--- config.mk ---
export PLATFORM = ihp-sg13g2
export DESIGN_NAME = keypad_scanner
export DESIGN_NICKNAME = d
export VERILOG_FILES = /design/src/rtl/keypad_pkg.sv /design/src/rtl/keypad_scanner_sync2.sv /design/src/rtl/keypad_scanner.sv
export SDC_FILE = /design/constraint.sdc
export NUM_CORES = 1
export LEC_CHECK = 0
export BUFFER_PORTS_ARGS = -buffer_cell sg13g2_buf_2
export CAP_MARGIN = 30
export CORE_UTILIZATION = 42
export CTS_CLUSTER_SIZE = 7
export DETAILED_ROUTE_END_ITERATION = 8
export PLACE_DENSITY_LB_ADDON = 0.2
export SLEW_MARGIN = 20
export SYNTH_ARGS = -nofsm -noshare
export SYNTH_HDL_FRONTEND = slang
export SYNTH_SLANG_ARGS = --single-unit
export TNS_END_PERCENT = 5
--- constraint.sdc ---
create_clock -name clk -period 2.7 [get_ports clk]
set_input_delay 0.405 -clock clk [delete_from_list [all_inputs] [get_ports clk]]
set_output_delay 0.405 -clock clk [all_outputs]
set_load 0.005 [all_outputs]
--- src/rtl/keypad_pkg.sv ---
// Shared types and constants for the keypad scanner.
// Holds FSM states, scan classes and a row-hit counter.
package keypad_pkg;

  localparam int NUM_ROWS = 4;
  localparam int NUM_COLS = 4;

  typedef enum logic [1:0] {
    ST_IDLE,
    ST_DEBOUNCE,
    ST_HELD,
    ST_RELEASE
  } state_t;

  typedef enum logic [1:0] {
    SC_NONE,
    SC_SINGLE,
    SC_MULTI
  } scan_t;

  function automatic logic [2:0] hit_count(
    input logic [NUM_ROWS-1:0] rn
  );
    logic [2:0] n;
    n = '0;
    for (int i = 0; i < NUM_ROWS; i++)
      n = n + {2'b00, ~rn[i]};
    return n;
  endfunction

endpackage

--- src/rtl/keypad_scanner_sync2.sv ---
// Two-flop synchronizer for asynchronous inputs.
// Resets to all-ones (idle level of active-low rows).
module sync2 #(
  parameter int W = 4
) (
  input  logic         clk,
  input  logic         reset_n,
  input  logic [W-1:0] d,
  output logic [W-1:0] q
);

  logic [W-1:0] s1;

  // two back-to-back flops
  always_ff @(posedge clk or negedge reset_n) begin
    if (!reset_n) begin
      s1 <= '1;
      q  <= '1;
    end else begin
      s1 <= d;
      q  <= s1;
    end
  end

endmodule

--- src/rtl/keypad_scanner.sv ---
// 4x4 keypad scanner with per-scan debounce.
// Drives one column low at a time, accepts single keys.
module keypad_scanner
  import keypad_pkg::*;
#(
  parameter int SCAN_DIV       = 50000,
  parameter int DEBOUNCE_SCANS = 4
) (
  input  logic                clk,
  input  logic                reset_n,
  input  logic [NUM_ROWS-1:0] row,
  output logic [NUM_COLS-1:0] col,
  output logic [3:0]          buttonNum,
  output logic                valid,
  output logic                pressed
);

  localparam int DW = $clog2(SCAN_DIV);
  localparam logic [DW-1:0] LAST = DW'(SCAN_DIV - 1);
  localparam logic [3:0] DS = 4'(DEBOUNCE_SCANS);

  logic [NUM_ROWS-1:0] rs;
  logic [DW-1:0] dwell;
  logic [1:0] cidx;
  logic last;
  logic scan_end;

  logic [2:0] col_n;
  logic [1:0] col_r;
  logic [1:0] acc_n;
  logic [3:0] acc_k;
  logic [1:0] sum_n;
  logic [3:0] sum_k;
  scan_t cls;

  state_t state, state_n;
  logic [3:0] dcnt, dcnt_n;
  logic [3:0] cand, cand_n;
  logic [3:0] bnum_n;
  logic pressed_n;

  sync2 #(.W(NUM_ROWS)) u_sync (
    .clk     (clk),
    .reset_n (reset_n),
    .d       (row),
    .q       (rs)
  );

  assign last     = (dwell == LAST);
  assign scan_end = last && (cidx == 2'd3);
  assign col      = ~(4'b0001 << cidx);
  assign valid    = (state == ST_HELD) ||
                    (state == ST_RELEASE);

  // free-running dwell counter and column index
  always_ff @(posedge clk or negedge reset_n) begin
    if (!reset_n) begin
      dwell <= '0;
      cidx  <= '0;
    end else if (last) begin
      dwell <= '0;
      cidx  <= cidx + 2'd1;
    end else begin
      dwell <= dwell + DW'(1);
    end
  end

  // hits in the current column and lowest hit row
  always_comb begin
    col_n = hit_count(rs);
    col_r = '0;
    for (int i = NUM_ROWS - 1; i >= 0; i--)
      if (!rs[i]) col_r = 2'(i);
  end

  // merge this column into the running scan result
  always_comb begin
    sum_n = (cidx == 2'd0) ? 2'd0 : acc_n;
    sum_k = acc_k;
    if (col_n == 3'd1 && sum_n == 2'd0) begin
      sum_n = 2'd1;
      sum_k = {cidx, col_r};
    end else if (col_n != 3'd0) begin
      sum_n = 2'd2;
    end
    unique case (sum_n)
      2'd0:    cls = SC_NONE;
      2'd1:    cls = SC_SINGLE;
      default: cls = SC_MULTI;
    endcase
  end

  // per-scan accumulator, updated on each column sample
  always_ff @(posedge clk or negedge reset_n) begin
    if (!reset_n) begin
      acc_n <= '0;
      acc_k <= '0;
    end else if (last) begin
      acc_n <= sum_n;
      acc_k <= sum_k;
    end
  end

  // debounce FSM state and output registers
  always_ff @(posedge clk or negedge reset_n) begin
    if (!reset_n) begin
      state     <= ST_IDLE;
      dcnt      <= '0;
      cand      <= '0;
      buttonNum <= '0;
      pressed   <= 1'b0;
    end else begin
      state     <= state_n;
      dcnt      <= dcnt_n;
      cand      <= cand_n;
      buttonNum <= bnum_n;
      pressed   <= pressed_n;
    end
  end

  // next state, evaluated only at scan end
  always_comb begin
    state_n   = state;
    dcnt_n    = dcnt;
    cand_n    = cand;
    bnum_n    = buttonNum;
    pressed_n = 1'b0;
    if (scan_end) begin
      unique case (state)
        ST_IDLE: begin
          if (cls == SC_SINGLE) begin
            cand_n = sum_k;
            if (DS == 4'd1) begin
              state_n   = ST_HELD;
              bnum_n    = sum_k;
              pressed_n = 1'b1;
              dcnt_n    = '0;
            end else begin
              state_n = ST_DEBOUNCE;
              dcnt_n  = 4'd1;
            end
          end
        end
        ST_DEBOUNCE: begin
          if (cls == SC_SINGLE && sum_k == cand) begin
            if (dcnt + 4'd1 >= DS) begin
              state_n   = ST_HELD;
              bnum_n    = cand;
              pressed_n = 1'b1;
              dcnt_n    = '0;
            end else begin
              dcnt_n = dcnt + 4'd1;
            end
          end else if (cls == SC_SINGLE) begin
            cand_n = sum_k;
            dcnt_n = 4'd1;
          end else begin
            state_n = ST_IDLE;
            dcnt_n  = '0;
          end
        end
        ST_HELD: begin
          if (cls == SC_NONE) begin
            if (DS == 4'd1) begin
              state_n = ST_IDLE;
              dcnt_n  = '0;
            end else begin
              state_n = ST_RELEASE;
              dcnt_n  = 4'd1;
            end
          end
        end
        ST_RELEASE: begin
          if (cls == SC_NONE) begin
            if (dcnt + 4'd1 >= DS) begin
              state_n = ST_IDLE;
              dcnt_n  = '0;
            end else begin
              dcnt_n = dcnt + 4'd1;
            end
          end else begin
            state_n = ST_HELD;
            dcnt_n  = '0;
          end
        end
      endcase
    end
  end

endmodule
==> flow_metrics.py <==
metrics = {
    "global_route": {
        "overflow": 0,
        "grt_max_degree": 9,
        "grt_pass1_wl_um": 9720,
        "grt_pass1_vias": 1597,
        "grt_usage": 0.04977,
        "antenna_found_initial": 0,
    },
    "clocking": {
        "h-tree-depth": 3,
        "cts_setup_buffers": 0,
        "cts_root_buf": "buf_4",
        "ctsResizeCount": 0,
        "clkLatencyLatePin_ns": 0.24,
        "hold_buffers": 0,
        "cts.sinks": 45,
        "clock_path_buffers": 2,
        "clk_pin_slew_ns": 0.05,
        "numCtsBuffers": 9,
        "cts_tree": "built",
    },
    "synth": {
        "synth_top_area_frac": 0.5383,
        "ys_types": 34,
        "synth_top_area_cell": "dfrbpq_1",
        "syn_area_um2": 4095,
        "synth-seq-cells": 45,
        "yosysMostFrequentCell": "dfrbpq_1",
        "yosys-top-cells-area": "dfrbpq_1, mux2_1, xnor2_1",
        "synth_ff_type": "dfrbpq_1",
        "synthCells": 214,
        "yosysWarnings": 1,
        "yosysSeqAreaShare": 0.5383,
        "synth_nets": 220,
        "synthTopCellsByCount": "dfrbpq_1, nor2_1, nand2_1",
        "avgSynthCellArea_um2": 19.14,
    },
    "route": {
        "ant_nets": 0,
        "vias": 1498,
        "initialDrtViolationCount": 58,
        "viasPerCell": 6.165,
        "detail_route.wl_per_cell_um": 24.36,
        "drcViolationCount": 0,
        "drt_pass1_iterations": 4,
        "routed_wl_um": 5920,
    },
    "worst_setup_path": {
        "cpPeakStageDelay_ns": 0.30,
        "rr_endpoint": "buttonNum[0]$_DFFE_PN0P_",
        "path_class": "reg -> reg",
        "crit_slowest_cell": "nor4_2",
        "crit_buf_inv": 1,
        "critical_path.max_fanout": 8,
        "cp_cell_sequence": "buf_1 > nor2_2 > o21ai_1 > or2_1 > mux2_2 > nand3b_1 > nor4_2 > mux2_1",
        "r2r_slack_ns": 0.95,
        "end_kind": "flop",
        "required_ns": 2.82,
        "r2r_cells": 8,
        "cp-start-kind": "flop",
        "arrival_ns": 1.87,
        "timing.rr.start": "cidx[0]$_DFFE_PN0P_",
        "crit_family": "simple AND/OR/NAND/NOR gates",
    },
    "cells_and_area": {
        "antenna_cells": 0,
        "final_nets": 248,
        "areaGrowthSynthToFinish_pct": 5.184,
        "nFillCells": 555,
        "drive_gt1_frac": 0.1317,
        "final_util": 0.4632,
    },
    "die": {
        "start_util": 0.4404,
        "pin_count": 16,
        "die_x_um": 133.7,
        "tap_cells": 0,
        "row_count": 25,
        "fp.dieH_um": 133.7,
        "core_um2": 9299,
        "die_area_um2": 17890,
    },
    "flow_run": {
        "drv_cap": 0,
    },
    "timing": {
        "finalCriticalPeriod_ns": 1.750,
        "report.final.setup_viol": 0,
        "fin_worst_skew_ns": 0.007515,
        "drv_fanout": 0,
        "tns_ns": 0,
        "hold_ws_ns": 0.1929,
        "tightest_slew_ns": 0.2862,
        "hold_viol": 0,
        "rsz0062_at_grt": "false",
        "max_clock_freq_mhz": 571.5,
        "maxSlewHeadroom": 0.8859,
        "fin_crit_sh": 0.6480,
        "slew_viol_final": 0,
    },
    "hold_path": {
        "whs_path_depth": 0,
        "worst_hold_startpoint": "u_sync.s1[3]$_DFF_PN1_",
        "hold_end": "u_sync.q[3]$_DFF_PN1_",
        "hold_class": "reg -> reg",
    },
    "run_status": {
        "status": "finished clean",
    },
    "placement": {
        "port_buffers": 15,
        "finalWeightedCongestion": 0.4547,
        "hpwl_um": 4446,
    },
    "power": {
        "pwr-share-clk": 0.225,
        "p_sw_frac": 0.1384,
        "irDropWorstVdd_mv": 2.681,
        "p_leak_nw": 328.2,
        "power.density_nw_per_um2": 278.3,
        "pwr-share-comb": 0.027,
        "p_sw_mw": 0.1658,
        "intPower_mw": 1.033,
        "seq_power_share": 0.749,
    },
}
-- power by group through the flow --
stage	registers, mW	logic (mW)	clock network, mW
4_1_cts	0.897	0.0326	0.281
3_3_place_gp	0.908	0.0325	0
5_1_grt	0.896	0.0362	0.306
2_1_floorplan	0.908	0.0178	0
3_5_place_dp	0.908	0.0326	0
6_report	0.897	0.0319	0.270
-- through the flow --
step	instances	worst slack [ns]	cell area, µm²	total power [mW]
detailed placement	231	0.9506	4160	0.9409
CTS	243	0.9302	4307	1.210
global placement	231	0.9947	4160	0.9406
global route	243	0.7274	4307	1.238
floorplan	214	1.150	4095	0.9260
finish	243	0.9503	4307	1.199
-- worst max path at each step --
| stage | startpoint | end | slack (ns) | cells past startpoint |
|---|---|---|---|---|
| floorplan | cidx[1]$_DFFE_PN0P_ | buttonNum[0]$_DFFE_PN0P_ | 1.15 | 9 |
| global placement | cidx[0]$_DFFE_PN0P_ | buttonNum[1]$_DFFE_PN0P_ | 0.99 | 8 |
| detailed placement | cidx[0]$_DFFE_PN0P_ | buttonNum[0]$_DFFE_PN0P_ | 0.95 | 8 |
| CTS | cidx[0]$_DFFE_PN0P_ | cand[0]$_DFFE_PN0P_ | 0.93 | 9 |
| global route | cidx[0]$_DFFE_PN0P_ | cand[2]$_DFFE_PN0P_ | 0.73 | 9 |
| finish | cidx[0]$_DFFE_PN0P_ | buttonNum[0]$_DFFE_PN0P_ | 0.95 | 8 |
-- routing by layer --
layer,GRT usage,wire (µm),part of all wire
Metal2,0.1238,3248,0.55
Metal3,0.08032,2672,0.45
Metal4,0,0,0
Metal5,0,0,0
-- final cells by class --
type / instances / area [µm²] / share of cell area
clock buffer: 9 / 130.6 / 0.03033
clock inverter: 3 / 16.33 / 0.003791
inverter: 14 / 81.65 / 0.01896
multi-input combinational: 149 / 1680 / 0.3901
sequential: 45 / 2205 / 0.5118
timing repair buffer: 23 / 194.1 / 0.04507
-- state kept, by name, summed over array words and instances, names as in the netlist --
name       cells
dwell         16
u_sync.s1      4
acc_k          4
state          2
cidx           2
u_sync.q       4
buttonNum      4
dcnt           2
acc_n          2
cand           4
pressed        1
-- cells by family after synthesis --
kind of cell,synth area share
XOR/XNOR,0.08153
multiplexers,0.07222
buffers and inverters,0.05140
AO/OA/AOI/OAI,0.05714
flip-flops,0.5383
AND/OR/NAND/NOR,0.1994
-- layout by cell type, fill, tap and decap left out, types with 8 or more instances in the layout --
cell,instances
nand2b_1,8
buf_2,15
nand3_1,10
nor2_1,16
nand2_1,15
xnor2_1,14
buf_4,9
mux2_1,13
dfrbpq_1,45
xor2_1,9
inv_1,16
buf_1,8
Power figures use the tool's default switching activity.
